[src/rtl/mips_multicycle_ctrl_if.sv]
// mips_multicycle_ctrl_if
//   Bundle between the multicycle control FSM and the MIPS datapath/memory.
//   master : control FSM (consumes IR fields, Zero, MemReady; drives controls)
//   slave  : datapath side (drives IR fields, Zero, MemReady; consumes controls)
//   Signals:
//     Opcode/Funct   IR[31:26] / IR[5:0]
//     Zero           ALU zero flag (beq)
//     MemReady       shared memory completes the current access this cycle
//     PcWrite..PcSource  datapath steering, see controller header
//     AluCtrl        000 and, 001 or, 010 add, 110 sub, 111 slt
//     IllegalInstr   one-cycle pulse on unsupported opcode/funct
//     State          current FSM state, debug only
interface mips_multicycle_ctrl_if;
  logic [5:0] Opcode;
  logic [5:0] Funct;
  logic       Zero;
  logic       MemReady;
  logic       PcWrite;
  logic       IorD;
  logic       MemRead;
  logic       MemWrite;
  logic       IrWrite;
  logic       RegDst;
  logic       MemToReg;
  logic       RegWrite;
  logic       AluSrcA;
  logic [1:0] AluSrcB;
  logic       ZeroExt;
  logic [1:0] PcSource;
  logic [2:0] AluCtrl;
  logic       IllegalInstr;
  logic [3:0] State;

  modport master (
    input  Opcode, Funct, Zero, MemReady,
    output PcWrite, IorD, MemRead, MemWrite, IrWrite, RegDst, MemToReg,
           RegWrite, AluSrcA, AluSrcB, ZeroExt, PcSource, AluCtrl,
           IllegalInstr, State
  );

  modport slave (
    output Opcode, Funct, Zero, MemReady,
    input  PcWrite, IorD, MemRead, MemWrite, IrWrite, RegDst, MemToReg,
           RegWrite, AluSrcA, AluSrcB, ZeroExt, PcSource, AluCtrl,
           IllegalInstr, State
  );
endinterface

[src/rtl/mips_multicycle_ctrl.sv]
// mips_multicycle_ctrl
//   Multicycle MIPS control FSM: FETCH -> DECODE -> EX -> MEM -> WB, with
//   MemReady wait states on the shared instruction/data memory.
//   Ports:
//     Clk    rising-edge clock
//     Rst_n  asynchronous active-low reset; also forces every output to 0
//     bus    mips_multicycle_ctrl_if.master (IR fields, Zero, MemReady in;
//            datapath controls, IllegalInstr, State out)
//   Build option:
//     IMM_OPS_EN  adds addi/andi/ori/slti through IMM_EX -> IMM_WB; when
//                 undefined those opcodes decode as illegal, ZeroExt is 0.
module mips_multicycle_ctrl (
  input  logic Clk,
  input  logic Rst_n,
  mips_multicycle_ctrl_if.master bus
);
  localparam logic [5:0] OP_R = 6'b000000, OP_LW = 6'b100011, OP_SW = 6'b101011,
                         OP_BEQ = 6'b000100, OP_J = 6'b000010;
`ifdef IMM_OPS_EN
  localparam logic [5:0] OP_ADDI = 6'b001000, OP_ANDI = 6'b001100,
                         OP_ORI = 6'b001101, OP_SLTI = 6'b001010;
`endif

  typedef enum logic [3:0] {
    S_FETCH = 4'd0, S_DECODE = 4'd1, S_MEMADR = 4'd2, S_MEMRD = 4'd3,
    S_MEMWB = 4'd4, S_MEMWR = 4'd5, S_RTYPE_EX = 4'd6, S_RTYPE_WB = 4'd7,
    S_BEQ = 4'd8, S_JUMP = 4'd9
`ifdef IMM_OPS_EN
    , S_IMM_EX = 4'd10, S_IMM_WB = 4'd11
`endif
  } state_t;

  state_t st, nx;

  logic       pcW, iord, mrd, mwr, irw, rdst, m2r, rw, sa, zx, ill;
  logic [1:0] sb, psrc;
  logic [2:0] ac;

  // R-type function decode
  logic       fnOk;
  logic [2:0] fnAc;
  always_comb begin
    fnOk = 1'b1;
    fnAc = 3'b000;
    case (bus.Funct)
      6'b100000: fnAc = 3'b010;
      6'b100010: fnAc = 3'b110;
      6'b100100: fnAc = 3'b000;
      6'b100101: fnAc = 3'b001;
      6'b101010: fnAc = 3'b111;
      default:   fnOk = 1'b0;
    endcase
  end

`ifdef IMM_OPS_EN
  // Immediate group decode; the IR is stable through IMM_EX and IMM_WB, so
  // decoding straight from Opcode holds AluCtrl/ZeroExt across both states.
  logic [2:0] immAc;
  logic       immZx;
  always_comb begin
    immAc = 3'b010;
    immZx = 1'b0;
    case (bus.Opcode)
      OP_ANDI: begin immAc = 3'b000; immZx = 1'b1; end
      OP_ORI:  begin immAc = 3'b001; immZx = 1'b1; end
      OP_SLTI: immAc = 3'b111;
      default: immAc = 3'b010;
    endcase
  end
`endif

  always_ff @(posedge Clk or negedge Rst_n)
    if (!Rst_n) st <= S_FETCH;
    else        st <= nx;

  always_comb begin
    nx = st;
    pcW = 1'b0; iord = 1'b0; mrd = 1'b0; mwr = 1'b0; irw = 1'b0;
    rdst = 1'b0; m2r = 1'b0; rw = 1'b0; sa = 1'b0; zx = 1'b0; ill = 1'b0;
    sb = 2'b00; psrc = 2'b00; ac = 3'b000;
    case (st)
      S_FETCH: begin
        mrd = 1'b1; sb = 2'b01; ac = 3'b010;
        if (bus.MemReady) begin irw = 1'b1; pcW = 1'b1; nx = S_DECODE; end
      end
      S_DECODE: begin
        sb = 2'b11; ac = 3'b010;
        case (bus.Opcode)
          OP_LW, OP_SW: nx = S_MEMADR;
          OP_R:         nx = S_RTYPE_EX;
          OP_BEQ:       nx = S_BEQ;
          OP_J:         nx = S_JUMP;
`ifdef IMM_OPS_EN
          OP_ADDI, OP_ANDI, OP_ORI, OP_SLTI: nx = S_IMM_EX;
`endif
          default: begin ill = 1'b1; nx = S_FETCH; end
        endcase
      end
      S_MEMADR: begin
        sa = 1'b1; sb = 2'b10; ac = 3'b010;
        nx = (bus.Opcode == OP_LW) ? S_MEMRD : S_MEMWR;
      end
      S_MEMRD: begin
        mrd = 1'b1; iord = 1'b1;
        if (bus.MemReady) nx = S_MEMWB;
      end
      S_MEMWB: begin rw = 1'b1; m2r = 1'b1; nx = S_FETCH; end
      S_MEMWR: begin
        mwr = 1'b1; iord = 1'b1;
        if (bus.MemReady) nx = S_FETCH;
      end
      S_RTYPE_EX: begin
        sa = 1'b1;
        // unknown funct: PC already advanced, skip without writeback
        if (fnOk) begin ac = fnAc; nx = S_RTYPE_WB; end
        else      begin ill = 1'b1; nx = S_FETCH; end
      end
      S_RTYPE_WB: begin rw = 1'b1; rdst = 1'b1; nx = S_FETCH; end
      S_BEQ: begin
        sa = 1'b1; ac = 3'b110; psrc = 2'b01; pcW = bus.Zero; nx = S_FETCH;
      end
      S_JUMP: begin psrc = 2'b10; pcW = 1'b1; nx = S_FETCH; end
`ifdef IMM_OPS_EN
      S_IMM_EX: begin
        sa = 1'b1; sb = 2'b10; ac = immAc; zx = immZx; nx = S_IMM_WB;
      end
      S_IMM_WB: begin rw = 1'b1; ac = immAc; zx = immZx; nx = S_FETCH; end
`endif
      default: nx = S_FETCH;
    endcase
  end

  // reset gates every control so nothing reaches memory or the regfile
  assign bus.PcWrite      = Rst_n & pcW;
  assign bus.IorD         = Rst_n & iord;
  assign bus.MemRead      = Rst_n & mrd;
  assign bus.MemWrite     = Rst_n & mwr;
  assign bus.IrWrite      = Rst_n & irw;
  assign bus.RegDst       = Rst_n & rdst;
  assign bus.MemToReg     = Rst_n & m2r;
  assign bus.RegWrite     = Rst_n & rw;
  assign bus.AluSrcA      = Rst_n & sa;
  assign bus.AluSrcB      = Rst_n ? sb : 2'b00;
  assign bus.ZeroExt      = Rst_n & zx;
  assign bus.PcSource     = Rst_n ? psrc : 2'b00;
  assign bus.AluCtrl      = Rst_n ? ac : 3'b000;
  assign bus.IllegalInstr = Rst_n & ill;
  assign bus.State        = st;
endmodule

[src/flat_wrapper.sv]
// flat-port wrapper written by rule: the top's interface ports become plain ports
module mips_multicycle_ctrl_flat 
  (Clk, Rst_n, bus_Opcode, bus_Funct, bus_Zero, bus_MemReady, bus_PcWrite, bus_IorD, bus_MemRead, bus_MemWrite, bus_IrWrite, bus_RegDst, bus_MemToReg, bus_RegWrite, bus_AluSrcA, bus_AluSrcB, bus_ZeroExt, bus_PcSource, bus_AluCtrl, bus_IllegalInstr, bus_State);
  mips_multicycle_ctrl_if bus_i ();
  input  logic Clk;
  input  logic Rst_n;
  input wire logic [$bits(bus_i.Opcode)-1:0] bus_Opcode;
  input wire logic [$bits(bus_i.Funct)-1:0] bus_Funct;
  input wire logic [$bits(bus_i.Zero)-1:0] bus_Zero;
  input wire logic [$bits(bus_i.MemReady)-1:0] bus_MemReady;
  output wire logic [$bits(bus_i.PcWrite)-1:0] bus_PcWrite;
  output wire logic [$bits(bus_i.IorD)-1:0] bus_IorD;
  output wire logic [$bits(bus_i.MemRead)-1:0] bus_MemRead;
  output wire logic [$bits(bus_i.MemWrite)-1:0] bus_MemWrite;
  output wire logic [$bits(bus_i.IrWrite)-1:0] bus_IrWrite;
  output wire logic [$bits(bus_i.RegDst)-1:0] bus_RegDst;
  output wire logic [$bits(bus_i.MemToReg)-1:0] bus_MemToReg;
  output wire logic [$bits(bus_i.RegWrite)-1:0] bus_RegWrite;
  output wire logic [$bits(bus_i.AluSrcA)-1:0] bus_AluSrcA;
  output wire logic [$bits(bus_i.AluSrcB)-1:0] bus_AluSrcB;
  output wire logic [$bits(bus_i.ZeroExt)-1:0] bus_ZeroExt;
  output wire logic [$bits(bus_i.PcSource)-1:0] bus_PcSource;
  output wire logic [$bits(bus_i.AluCtrl)-1:0] bus_AluCtrl;
  output wire logic [$bits(bus_i.IllegalInstr)-1:0] bus_IllegalInstr;
  output wire logic [$bits(bus_i.State)-1:0] bus_State;
  assign bus_i.Opcode = bus_Opcode;
  assign bus_i.Funct = bus_Funct;
  assign bus_i.Zero = bus_Zero;
  assign bus_i.MemReady = bus_MemReady;
  assign bus_PcWrite = bus_i.PcWrite;
  assign bus_IorD = bus_i.IorD;
  assign bus_MemRead = bus_i.MemRead;
  assign bus_MemWrite = bus_i.MemWrite;
  assign bus_IrWrite = bus_i.IrWrite;
  assign bus_RegDst = bus_i.RegDst;
  assign bus_MemToReg = bus_i.MemToReg;
  assign bus_RegWrite = bus_i.RegWrite;
  assign bus_AluSrcA = bus_i.AluSrcA;
  assign bus_AluSrcB = bus_i.AluSrcB;
  assign bus_ZeroExt = bus_i.ZeroExt;
  assign bus_PcSource = bus_i.PcSource;
  assign bus_AluCtrl = bus_i.AluCtrl;
  assign bus_IllegalInstr = bus_i.IllegalInstr;
  assign bus_State = bus_i.State;
  mips_multicycle_ctrl u_core (.Clk(Clk), .Rst_n(Rst_n), .bus(bus_i));
endmodule
[config.mk]
export PLATFORM = ihp-sg13g2
export DESIGN_NAME = mips_multicycle_ctrl_flat
export DESIGN_NICKNAME = d
export VERILOG_FILES = /design/src/rtl/mips_multicycle_ctrl_if.sv /design/src/rtl/mips_multicycle_ctrl.sv /design/src/flat_wrapper.sv
export SDC_FILE = /design/constraint.sdc
export NUM_CORES = 1
export LEC_CHECK = 0
export BUFFER_PORTS_ARGS = -buffer_cell sg13g2_buf_2
export CELL_PAD_IN_SITES_DETAIL_PLACEMENT = 0
export CELL_PAD_IN_SITES_GLOBAL_PLACEMENT = 1
export CORE_MARGIN = 22
export CORE_UTILIZATION = 25
export DETAILED_ROUTE_END_ITERATION = 16
export HOLD_SLACK_MARGIN = 0.06
export MAX_ROUTING_LAYER = Metal4
export PLACE_DENSITY = 0.69
export SYNTH_ARGS = -nofsm -noshare
export SYNTH_HDL_FRONTEND = slang
export SYNTH_SLANG_ARGS = --single-unit
export TNS_END_PERCENT = 10
[constraint.sdc]
create_clock -name Clk -period 1.2 [get_ports Clk]
set_input_delay 0.12 -clock Clk [delete_from_list [all_inputs] [get_ports Clk]]
set_output_delay 0.12 -clock Clk [all_outputs]
set_load 0.1 [all_outputs]
[After elaboration in Yosys (flattened, before gate mapping)]
Index checks and enable logic that the tools add are counted.
Storage, ports and cells
  bits in registers: 4
  bits in latches: 0
  RAM bits: 0
  bits in read-only memories: 0
  memories: 0
Operators by class
  add/sub/neg operators: 0
  $mul: 0
  divide/modulo/power cells: 0
  order comparisons: 0
  eq/ne operators: 21
  shifts and indexed selects: 0
  mux-type cells: 29
  bitwise logic cells: 10
  reductions and logical operators: 11
Operators with widths (number)
  $eq 6x6->1 const B: 7
  $pmux 4 s6: 1
  $eq 4x3->1 const B: 4
  $pmux 4 s4: 1
  $mux 1: 12
  $mux 3: 4
  $mux 4: 3
  $pmux 3 s4: 1
  $and 1x1->1: 10
  $reduce_or 5->1: 2
  $pmux 3 s3: 1
  $eq 4x2->1 const B: 2
  $eq 4x4->1 const B: 2
  $reduce_or 2->1: 4
  $eq 6x2->1 const B: 1
  $eq 6x3->1 const B: 1
  $logic_not 6->1: 1
  $ne 2x2->1 const B: 3
  $pmux 2 s3: 1
  $reduce_or 3->1: 2
  $eq 4x1->1 const B: 1
  $logic_not 4->1: 1
  $mux 2: 2
  $pmux 2 s2: 1
  3 further kinds: 3

[Depth between registers and ports, before layout]
Gate-level depths: netlist of the first run.
  word-level depth: 6
  gate-level depth with buffers: 6
  mapped depth without buffers: 5

[Worst setup path before layout of the first run]
Ideal clock, no wire load.
  path kind: reg-to-output
  from: register u_core.st[3] (netlist: u_core.bus.State[3])
  to: output port bus_AluCtrl[2]
  arrival: 2.300 ns
  required time: 1.080 ns
  setup slack: -1.220 ns
  cell stages (with the launch flop): 6
  buffers on the path: 1
  cell sequence: dfrbpq_1 > buf_8 > nand3b_1 > nor3_1 > inv_1 > o21ai_1
Between the ends
  cells in the longest elaborated chain, start to end: 4
Ends and longest elaborated chain
  start: declaration: RTL line mips_multicycle_ctrl.sv:33  | state_t st, nx;
  start signal: assignment: RTL line mips_multicycle_ctrl.sv:74  | else st <= nx;
  $eq 4x2->1 (tied with other cells): RTL line mips_multicycle_ctrl.sv:81  | case (st)
  $reduce_or 3->1 (no source line)
  $pmux 3 s3 *: RTL line mips_multicycle_ctrl.sv:81
  $mux 3 *: RTL line mips_multicycle_ctrl.sv:146  | assign bus.AluCtrl = Rst_n ? ac : 3'b000;
  end: declaration: RTL line flat_wrapper.sv:23  | output wire logic [$bits(bus_i.AluCtrl)-1:0] bus_AluCtrl;
Mark *: on every way between the ends. The rest lies on a longest branch, timed or not.

[Final worst setup path of the first run]
  from: register u_core.st[0] (netlist: u_core.bus.State[0])
  to: output port bus_AluCtrl[2]
Same word-level chain as after synthesis.

==> results of run 1 <==
synth_stat cells, drive strengths merged:
library cell   n  area share [%]
nor2          14             9.2
or3            1             1.1
nand3b         3             3.3
nand2b         5             4.0
or2            1            0.79
inv            2            0.95
a21o           2             2.2
nand2         13             8.3
dfrbpq         4              17
nand4          4             3.8
nor4           2             1.9
xnor2          2             2.5
and2           2             1.6
a21oi          6             5.2
and4           2             2.5
or4            2             2.5
nand3          2             1.6
a22oi          1            0.95
buf            7              11
tielo          1            0.63
o21ai         11             8.7
nor3           5             4.0
nor2b          7             6.2
area by class of cell:
class / count / area share [%]
tie: 1 / 0.4049
clock buffer: 3 / 1.518
inverter: 2 / 0.6073
timing repair buffer: 48 / 38.77
multi-input combinational: 85 / 47.37
sequential: 4 / 11.34
where the power goes:
group          switching, mW  total [mW]  internal, mW
combinational          0.884        1.35         0.464
clock                 0.0313      0.0800        0.0486
sequential            0.0283       0.279         0.251
kinds of logic (layout without fill, tap and decap cells):
logic type / after synthesis / count (layout) / share of synthesized area [%]
compound gates: 20 / 20 / 17.14
xor+xnor: 2 / 2 / 2.540
buf+inv: 9 / 53 / 11.75
flops: 4 / 4 / 17.14
other cells: 1 / 1 / 0.6349
simple gates: 63 / 63 / 50.80
per-stage QoR:
| step | utilization, % | setup TNS [ns] | hold slack [ns] | instances |
|---|---|---|---|---|
| after floorplan | - | -4.419 | 0.1801 | 99 |
| after global placement | 40.59 | 0 | 0.2808 | 140 |
| after detailed placement | 40.59 | 0 | 0.2755 | 140 |
| after CTS | 41.22 | 0 | 0.1319 | 143 |
| after global routing | 41.51 | -0.05268 | 0.1264 | 143 |
| final | 41.51 | 0 | 0.1373 | 143 |
path summary, 6_finish.rpt:
path	depth (start not counted)	slack (ns)	start	endpoint
min in group asynchronous	1	0.19	Rst_n	u_core.bus.State[0]
min reg2reg	3	0.45	u_core.bus.State[1]	u_core.bus.State[1]
max	5	0.03	u_core.bus.State[0]	bus_AluCtrl[2]
max reg2reg	5	0.23	u_core.bus.State[2]	u_core.bus.State[2]
max in group asynchronous	2	0.86	Rst_n	u_core.bus.State[2]
min	2	0.14	bus_Opcode[4]	u_core.bus.State[3]
per-layer routing:
layer / up-vias / track usage (%) / wire length, µm
Metal1: 433 / - / -
Metal5: - / - / 0
Metal3: 8 / 6.713 / 1645
Metal2: 372 / 8.353 / 1710
Metal4: 0 / 0 / 15
==> qor.txt, run 1 <==
=====================================================================================
Result of the run ...................................................... finished, final reports clean
Minimum clock period ...................................................     1.166 ns
Die Footprint ..........................................................    12460 µm²
Total count of max-transition violations in the final report ...........            0
Pin count of the biggest net entering global routing ...................            9
Number of setup violations in the final report .........................            0
Number of global-route vias before repair ..............................          859
Critical path data arrival time ........................................      1.05 ns
Placed cell area .......................................................     1753 µm²
Core Rows ..............................................................           17
Static leakage .........................................................     169.4 nW
Slew of the pin with the lowest slew margin ............................    0.2232 ns
Final total power ......................................................     1.707 mW
CTS Hold Buffers Added .................................................            0
Routed len/inst ........................................................     23.57 µm
Iter 0 DRT Violations ..................................................           65
Startpoint type of the worst setup path ................................     register
Combined global-route utilization of all metal layers ..................       5.193%
Total nets after synthesis .............................................          115
Cells resized by post-CTS repair .......................................            0
Maximum fanout along the worst path ....................................            4
Number of flip-flops in the largest register ...........................            4
Initial standard-cell utilization of the core ..........................       26.47%
Most frequent standard cell in the layout excluding fill and tap cells . sg13g2_buf_2
CTS tree ...............................................................        built
Max Clk Rate ...........................................................    857.6 MHz
Clk slew on worst S/H paths ............................................      0.03 ns
Buffer and inverter count on the worst path ............................            1
Antenna violations before repair .......................................            0
Number of post-CTS setup repair buffers ................................            0
Data required time at the worst endpoint ...............................      1.08 ns
Synth Instances ........................................................           99
Ratio of final minimum period to clock period ..........................       97.17%
Core region area .......................................................     4318 µm²
PD cells ............................................................... 952.5 nW/µm²
Sinks on the clock net .................................................            4
Number of max-fanout violations in the final report ....................            0
Global-route wire length before repair .................................     5.140 mm
Total global routing overflow ..........................................            0
Hold violation total from the final report .............................            0
Cell-by-cell trace of the critical path ................................ nand2b_1 -> nor2_2 -> nand4_1 -> o21ai_1 -> buf_16
Vertical extent of the die .............................................     111.6 µm
RSZ-0062 raised after global routing ...................................         true
CP endpoint kind .......................................................  output port
Share of post-route cells with drive strength above 1 ..................       39.16%
Max-slew headroom ......................................................       91.10%
Flip-flop and latch area ...............................................    203.2 µm²
Filler cell count ......................................................          296
Max-Cap Viols ..........................................................            0
Family with the most delay on the worst path ........................... simple AND/OR/NAND/NOR gates
Mapped Avg Cell Area ...................................................    11.55 µm²
Width of the die .......................................................     111.6 µm
DRC violation count after routing ......................................            0
Unique masters post-synth ..............................................           28
Root buffer cell ....................................................... sg13g2_buf_2
Yosys warns ............................................................            1
Final worst slack ......................................................   0.03399 ns
Routed via count .......................................................          813
Remaining number of nets flagged by the antenna check after routing ....            0
I/O pins ...............................................................           38
Relative area change from synthesis to final layout ....................       56.83%
Post-Route Skew ........................................................  0.001643 ns
Post-synth design cell area ............................................     1143 µm²
Maximum number of buffers from clock root to sink ......................            2
Hpwl dp ................................................................     2.975 mm
Count of buffers from port buffering ...................................           36
Max stage delay on crit path ...........................................      0.23 ns
Leading cell types in the layout, fill and taps excluded ............... sg13g2_buf_2 (30), sg13g2_nor2_1 (12), sg13g2_nand2_1 (12)
Vias per cell ..........................................................        5.685
Hold Path Class ........................................................       in2reg
Worst slack at placement ...............................................    0.1627 ns
Cts bufs inserted ......................................................            3
Max IR drop VDD ........................................................     6.179 mV
H-tree depth ...........................................................            1
Nets ...................................................................          161
First-pass DRT Iterations ..............................................            4
Synthesized flop and latch total .......................................            4
Placer's final routability congestion estimate .........................       0.6651
Slowest-stage cell, CP ................................................. sg13g2_o21ai_1
Clock latency on the worst-skew pair ...................................      0.14 ns
Final design instance area without fill ................................     1793 µm²
Seq/Total Area, Yosys ..................................................       17.14%
Worst Setup Path Type ..................................................      reg2out
Total Wirelength .......................................................     3.371 mm
Area used by multi-input combinational logic ...........................    849.1 µm²
TAP cells ..............................................................            0
Antenna diode instance count ...........................................            0
=====================================================================================
(Power assumes the default switching activity.)
==> inputs of run 2 (changes only) <==
--- a/config.mk
+++ b/config.mk
@@ -5,6 +5,7 @@
 export SDC_FILE = /design/constraint.sdc
 export NUM_CORES = 1
 export LEC_CHECK = 0
+export ABC_AREA = 1
 export BUFFER_PORTS_ARGS = -buffer_cell sg13g2_buf_2
 export CELL_PAD_IN_SITES_DETAIL_PLACEMENT = 0
 export CELL_PAD_IN_SITES_GLOBAL_PLACEMENT = 1
@@ -13,7 +14,7 @@
 export DETAILED_ROUTE_END_ITERATION = 16
 export HOLD_SLACK_MARGIN = 0.06
 export MAX_ROUTING_LAYER = Metal4
-export PLACE_DENSITY = 0.69
+export PLACE_DENSITY = 0.73
 export SYNTH_ARGS = -nofsm -noshare
 export SYNTH_HDL_FRONTEND = slang
 export SYNTH_SLANG_ARGS = --single-unit
==> run 2 against run 1 <==
  * The flow now finishes with violations (setup timing)
  * Sequential cell count stayed put
  * Register-to-register slack worse by 0.02 ns
  * Area after synthesis is 6.8% lower
  * Clock power is 0.5% lower
  * Sequential power is 4% lower
  * Combinational power is 21% lower
  * Via count is 4.9% lower
  * Global-route usage is 0.087 points lower
  * Setup slack worse by 0.052 ns
  * Sequential share of layout area is 0.32 points higher
  * Highest routed layer unchanged
  * Design area is 3.6% lower
  * First-iteration DRC count is 48% lower
==> qor.txt, run 2 <==
=====================================================================================
Result of the run ...................................................... finished with violations
Violations in the final reports ........................................ setup timing
Minimum clock period ...................................................     1.218 ns   +0.05236 ns
Core Rows ..............................................................           17   unchanged
I/O pins ...............................................................           38   unchanged
Mapped Avg Cell Area ...................................................    9.682 µm²   -16%
Capture point of the worst reg-to-reg path ............................. u_core.bus.State[2]
Cell accounting for the most synthesized area .......................... sg13g2_nand2_1
Pin count of the biggest net entering global routing ...................            9   unchanged
Worst Reg-to-Reg Cells .................................................            9   +4
Routed len/inst ........................................................     19.96 µm   -15%
Hold violation total from the final report .............................            0   unchanged
Leading cell types in the layout, fill and taps excluded ............... sg13g2_buf_2 (34), sg13g2_nand2_1 (26), sg13g2_nor2_1 (16)
Final cell count without fillers .......................................          161   +13%
Die Footprint ..........................................................    11940 µm²   -4.2%
Total Wirelength .......................................................     3.214 mm   -4.7%
Iter 0 DRT Violations ..................................................           34   -48%
Hold worst-path end .................................................... u_core.bus.State[3]
Antenna diode instance count ...........................................            0   unchanged
Post-route worst hold slack ............................................    0.2701 ns   +0.1327 ns
Number of flip-flops in the largest register ...........................            4   unchanged
Max-Cap Viols ..........................................................            0   unchanged
Clock latency on the worst-skew pair ...................................      0.13 ns   about the same
Unique masters post-synth ..............................................           22   -21%
Worst slack at placement ...............................................    0.1060 ns   -0.05676 ns
TAP cells ..............................................................            0   unchanged
Hold path depth ........................................................            5   +3
DRC violation count after routing ......................................            0   unchanged
Ratio of final minimum period to clock period ..........................       101.5%   +4.4 points
Synthesized flop and latch total .......................................            4   unchanged
Final total power ......................................................     1.408 mW   -18%
Final worst slack ......................................................  -0.01837 ns   -0.05236 ns
Post-Route Skew ........................................................  0.001673 ns   +0.00003013 ns
R2r setup slk ..........................................................      0.21 ns   -0.02 ns
Startpoint type of the worst setup path ................................     register
H-tree depth ...........................................................            1   unchanged
Portion of synthesized cell area occupied by the leading cell type .....       19.76%   +2.6 points
Routed via count .......................................................          773   -4.9%
Most frequent standard cell in the layout excluding fill and tap cells . sg13g2_buf_2
CTS tree ...............................................................        built
Max IR drop VDD ........................................................     8.959 mV   +45%
Global-route wire length before repair .................................     4.946 mm   -3.8%
Max Clk Rate ...........................................................    820.8 MHz   -4.3%
Hold Path Class ........................................................       in2reg
Core region area .......................................................     4164 µm²   -3.6%
Nets ...................................................................          179   +11%
Yosys warns ............................................................            1   unchanged
Cts bufs inserted ......................................................            3   unchanged
Synth area leaders ..................................................... sg13g2_nand2_1 (20%), sg13g2_dfrbpq_1 (18%), sg13g2_nor2_1 (12%), sg13g2_inv_1 (6.6%), sg13g2_nand3_1 (6.0%)
Total count of max-transition violations in the final report ...........            0   unchanged
Vias per cell ..........................................................        4.801   -16%
Critical path data arrival time ........................................      1.10 ns   +0.05 ns
# placed instances .....................................................          149   +6.4%
Number of max-fanout violations in the final report ....................            0   unchanged
Hold path startpoint ................................................... bus_Opcode[4]
Utilization after layout ...............................................       41.48%   about the same
Maximum fanout along the worst path ....................................            6   +2
First-pass DRT Iterations ..............................................            4   unchanged
Antenna violations before repair .......................................            0   unchanged
Width of the die .......................................................     109.3 µm   -2.1%
Placer's final routability congestion estimate .........................       0.6842   +2.9%
Most common cell in the netlist ........................................ sg13g2_nand2_1
CP endpoint kind .......................................................  output port
Slew of the pin with the lowest slew margin ............................    0.2236 ns   +0.0003860 ns
Vertical extent of the die .............................................     109.3 µm   -2.1%
CTS Hold Buffers Added .................................................            0   unchanged
Post-synth top flop .................................................... sg13g2_dfrbpq_1
Total global routing overflow ..........................................            0   unchanged
Number of setup violations in the final report .........................            1   +1
RSZ-0062 raised after global routing ...................................         true
Synth Instances ........................................................          110   +11%
Ranking of synthesized cells by instance count ......................... sg13g2_nand2_1 (29), sg13g2_nor2_1 (17), sg13g2_inv_1 (13), sg13g2_nand3_1 (7), sg13g2_nand2b_1 (6)
Seq/Total Area, Yosys ..................................................       18.40%   +1.3 points
Data required time at the worst endpoint ...............................      1.08 ns   about the same
Count of buffers from port buffering ...................................           36   unchanged
Relative area change from synthesis to final layout ....................       62.18%
Total nets after synthesis .............................................          126   +9.6%
Static leakage .........................................................     162.4 nW   -4.1%
Root buffer cell ....................................................... sg13g2_buf_2
Remaining number of nets flagged by the antenna check after routing ....            0   unchanged
Worst Setup Path Type ..................................................      reg2out
Maximum number of buffers from clock root to sink ......................            2   unchanged
Max-slew headroom ......................................................       91.08%   about the same
Number of global-route vias before repair ..............................          780   -9.2%
Post-synth design cell area ............................................     1065 µm²   -6.8%
Hpwl dp ................................................................     2.810 mm   -5.6%
Sinks on the clock net .................................................            4   unchanged
PD cells ............................................................... 815.1 nW/µm²   -14%
Share of post-route cells with drive strength above 1 ..................       37.27%   -1.9 points
Initial standard-cell utilization of the core ..........................       25.58%   -0.89 points
Clk slew on worst S/H paths ............................................      0.03 ns   about the same
RR Startpoint .......................................................... u_core.bus.State[1]
Combined global-route utilization of all metal layers ..................       5.105%   -0.087 points
=====================================================================================
-- run 2: stage by stage --
stage	setup TNS (ns)	cell area [µm²]
global placement	0	1575
global route	-0.2494	1727
finish	-0.01837	1727
detailed placement	0	1575
floorplan	-6.550	1098
CTS	-0.07246	1613
-- run 2: worst max-delay path by stage --
| stage | from | end | slack, ns | depth (start not counted) |
|---|---|---|---|---|
| 2_1_floorplan | u_core.bus.State[0] | bus_PcWrite | -0.69 | 5 |
| 3_3_place_gp | u_core.bus.State[3] | bus_AluCtrl[1] | 0.11 | 7 |
| 3_5_place_dp | u_core.bus.State[3] | bus_AluCtrl[1] | 0.11 | 7 |
| 4_1_cts | u_core.bus.State[1] | bus_IllegalInstr | -0.04 | 6 |
| 5_1_grt | u_core.bus.State[0] | bus_AluCtrl[0] | -0.09 | 6 |
| 6_report | u_core.bus.State[0] | bus_AluCtrl[0] | -0.02 | 6 |
-- run 2: worst max-delay path: stages, from the launching register on --
cell and delay, ns:
sg13g2_dfrbpq_2 0.22, sg13g2_inv_4 0.03, sg13g2_nand3_1 0.11, sg13g2_nor3_2 0.13, sg13g2_nand3_1 0.12, sg13g2_o21ai_1 0.21
sg13g2_buf_16 0.15
-- run 2: cells by family after synthesis --
kind of cell	synth area share [%]
other	0.6814
XOR/XNOR	1.363
buffers and inverters	12.95
AO/OA/AOI/OAI	5.963
flip-flops	18.40
AND/OR/NAND/NOR	60.65
-- run 2: per-layer routing --
metal | global-route usage, % | share of wire, % | routed length [µm]
Metal5 | - | 0 | 0
Metal4 | 0 | 0.40 | 13
Metal2 | 9.233 | 56 | 1812
Metal3 | 5.830 | 43 | 1387
-- run 2: cell type report --
type | instances | area (µm²)
Inverter | 17 | 110.7
Fill cell | 288 | 2437
Multi-Input combinational cell | 86 | 769.3
Tie cell | 1 | 7.258
Sequential cell | 4 | 201.4
Clock buffer | 3 | 27.22
Timing Repair Buffer | 50 | 611.5
-- run 2: power by group --
group          internal [mW]  total [mW]  switching [mW]
Sequential             0.237       0.267          0.0297
Combinational          0.312        1.06           0.749
Clock                 0.0486      0.0796          0.0308
Total                  0.598        1.41           0.810
-- run 2: what timing repair did --
action	4_1_cts	5_1_grt
pin swaps	0	7
setup buffers	0	9
endpoints found under the setup margin	4	7
gates resized for setup	2	9
==> inputs of run 3 (changes only) <==
--- a/config.mk
+++ b/config.mk
@@ -9,12 +9,13 @@
 export BUFFER_PORTS_ARGS = -buffer_cell sg13g2_buf_2
 export CELL_PAD_IN_SITES_DETAIL_PLACEMENT = 0
 export CELL_PAD_IN_SITES_GLOBAL_PLACEMENT = 1
-export CORE_MARGIN = 22
+export CORE_MARGIN = 35
 export CORE_UTILIZATION = 25
+export CTS_CLUSTER_SIZE = 8
 export DETAILED_ROUTE_END_ITERATION = 16
 export HOLD_SLACK_MARGIN = 0.06
 export MAX_ROUTING_LAYER = Metal4
-export PLACE_DENSITY = 0.73
+export PLACE_DENSITY = 0.68
 export SYNTH_ARGS = -nofsm -noshare
 export SYNTH_HDL_FRONTEND = slang
 export SYNTH_SLANG_ARGS = --single-unit
==> run 3 against run 2 <==
  * The flow now finishes without violations
  * Setup slack gained 0.036 ns
  * Maximum frequency rose by 3.0%
  * Cell count up 1.2%
  * Power up 0.18%
  * Global-route usage decreased by 1.5 points
  * Wire length increased by 18%
  * Largest cell class unchanged
  * Largest power group unchanged
==> qor.txt, run 3 (same netlist as run 2, synthesis figures left out) <==
=====================================================================================
RR Startpoint .......................................................... u_core.bus.State[0]
H-tree depth ...........................................................            1   unchanged
Data required time at the worst endpoint ...............................      1.08 ns   about the same
Number of setup violations in the final report .........................            0   -1
Iter 0 DRT Violations ..................................................           16   -53%
CP endpoint kind .......................................................  output port
DRC violation count after routing ......................................            0   unchanged
Placer's final routability congestion estimate .........................       0.6771   -1.0%
Cell-by-cell trace of the critical path ................................ inv_4 -> nand3_1 -> nor3_2 -> buf_2 -> nand4_1 -> o21ai_1 -> buf_16
Nets ...................................................................          181   +1.1%
CTS Hold Buffers Added .................................................            0   unchanged
Hpwl dp ................................................................     3.335 mm   +19%
TAP cells ..............................................................            0   unchanged
Critical path data arrival time ........................................      1.06 ns   -0.04 ns
Max-slew headroom ......................................................       90.93%   -0.15 points
Clock latency on the worst-skew pair ...................................      0.13 ns   about the same
Maximum number of buffers from clock root to sink ......................            2   unchanged
Slowest-stage cell, CP ................................................. sg13g2_dfrbpq_2
RSZ-0062 raised after global routing ...................................         true
Most frequent standard cell in the layout excluding fill and tap cells . sg13g2_buf_2
Filler cell count ......................................................          273   -5.2%
Hold violation total from the final report .............................            0   unchanged
Slew of the pin with the lowest slew margin ............................    0.2275 ns   +0.003875 ns
Startpoint of the most critical setup path ............................. u_core.bus.State[0]
Initial standard-cell utilization of the core ..........................       27.18%   +1.6 points
Result of the run ...................................................... finished, final reports clean
Routed len/inst ........................................................     23.20 µm   +16%
Post-Route Skew ........................................................  0.002839 ns   +0.001165 ns
Root buffer cell ....................................................... sg13g2_buf_2
Final design instance area without fill ................................     1718 µm²   -0.53%
Core Rows ..............................................................           16   -1
Max Clk Rate ...........................................................    845.7 MHz   +3.0%
Vias per cell ..........................................................        5.018   +4.5%
Final total power ......................................................     1.411 mW   +0.18%
Cts bufs inserted ......................................................            3   unchanged
Combined global-route utilization of all metal layers ..................       3.632%   -1.5 points
Total Neg Setup Slack ..................................................         0 ns   +0.01837 ns
Total global routing overflow ..........................................            0   unchanged
Total Wirelength .......................................................     3.781 mm   +18%
Leading cell types in the layout, fill and taps excluded ............... sg13g2_buf_2 (34), sg13g2_nand2_1 (27), sg13g2_nor2_1 (17)
Core region area .......................................................     3919 µm²   -5.9%
Remaining number of nets flagged by the antenna check after routing ....            0   unchanged
First-pass DRT Iterations ..............................................            4   unchanged
I/O pins ...............................................................           38   unchanged
Clk slew on worst S/H paths ............................................      0.03 ns   about the same
Width of the die .......................................................     135.3 µm   +24%
Worst Setup Path Type ..................................................      reg2out
Number of max-fanout violations in the final report ....................            0   unchanged
Hold path startpoint ................................................... bus_Opcode[2]
CTS tree ...............................................................        built
Pin count of the biggest net entering global routing ...................            9   unchanged
Number of flip-flops in the largest register ...........................            4   unchanged
Global-route wire length before repair .................................     5.220 mm   +5.5%
Routed via count .......................................................          818   +5.8%
Sinks on the clock net .................................................            4   unchanged
Ratio of final minimum period to clock period ..........................       98.54%   -3.0 points
Count of buffers from port buffering ...................................           36   unchanged
Number of global-route vias before repair ..............................          783   +0.38%
Max IR drop VDD ........................................................     6.655 mV   -26%
Die Footprint ..........................................................    18300 µm²   +53%
Post-route worst hold slack ............................................    0.2831 ns   +0.01301 ns
PD cells ............................................................... 820.9 nW/µm²   +0.71%
Share of post-route cells with drive strength above 1 ..................       34.97%   -2.3 points
Relative area change from synthesis to final layout ....................       61.33%
Maximum fanout along the worst path ....................................            5   -1
Startpoint type of the worst setup path ................................     register
Vertical extent of the die .............................................     135.3 µm   +24%
Minimum clock period ...................................................     1.182 ns   -0.03592 ns
Max stage delay on crit path ...........................................      0.21 ns   about the same
Antenna diode instance count ...........................................            0   unchanged
Max-Cap Viols ..........................................................            0   unchanged
Total count of max-transition violations in the final report ...........            0   unchanged
Antenna violations before repair .......................................            0   unchanged
Placed cell area .......................................................     1597 µm²   +1.4%
Hold Path Class ........................................................       in2reg
Static leakage .........................................................     147.1 nW   -9.4%
=====================================================================================
run 3: changes by cell type in the layout (fill, tap and decap cells not counted):
cell,delta
sg13g2_nor2_2,-1
sg13g2_nor2_1,+1
sg13g2_nand2_1,+1
sg13g2_buf_8,-1
sg13g2_nand2_2,-1
sg13g2_buf_1,+3
run 3: layout make-up:
type	instances	area (µm²)	share of cell area [%]
timing repair buffer	52	609.6	35.48
tie	1	7.258	0.4224
clock buffer	3	27.22	1.584
sequential	4	201.4	11.72
inverter	17	110.7	6.441
multi-input combinational	86	762.0	44.35
run 3: worst max-delay path: cells and delay by family (launching register included):
kind | cells | cell delay (ns)
flops | 1 | 0.21
compound gates | 1 | 0.12
buf+inv | 3 | 0.29
simple gates | 3 | 0.31
run 3: stage by stage:
stage	setup slack (ns)	instances	utilization [%]
6_report	0.01755	163	43.84
5_1_grt	-0.05704	163	43.84
4_1_cts	-0.03745	155	42.08
3_5_place_dp	0.09189	150	40.74
3_3_place_gp	0.1050	150	40.74
2_1_floorplan	-0.6873	110	-
run 3: where the power goes:
group	switching [mW]	total, mW	internal (mW)
logic	0.760	1.06	0.305
registers	0.0310	0.268	0.237
clock network	0.0295	0.0782	0.0486
run 3: worst paths after layout:
check                      slack [ns]             endpoint  cells after the start
hold reg to reg                  0.40  u_core.bus.State[2]                      3
setup / recovery                 0.02       bus_AluCtrl[0]                      7
max in group asynchronous        0.84  u_core.bus.State[1]                      2
hold / removal                   0.28  u_core.bus.State[3]                      5
setup reg to reg                 0.22  u_core.bus.State[2]                      8
min in group asynchronous        0.34  u_core.bus.State[0]                      2
run 3: routing by layer:
metal   track usage, %  routed length [µm]  up-vias
Metal5               -                   0        -
Metal4               0                  21        0
Metal3           4.466                1776        4
Metal2           6.206                1984      363
Metal1               -                   -      451
run 3: what timing repair did:
action                     in CTS  in global routing
setup buffers                   2                  8
pin swaps                       4                  5
resized for setup               2                  4
setup endpoints to repair       3                  6
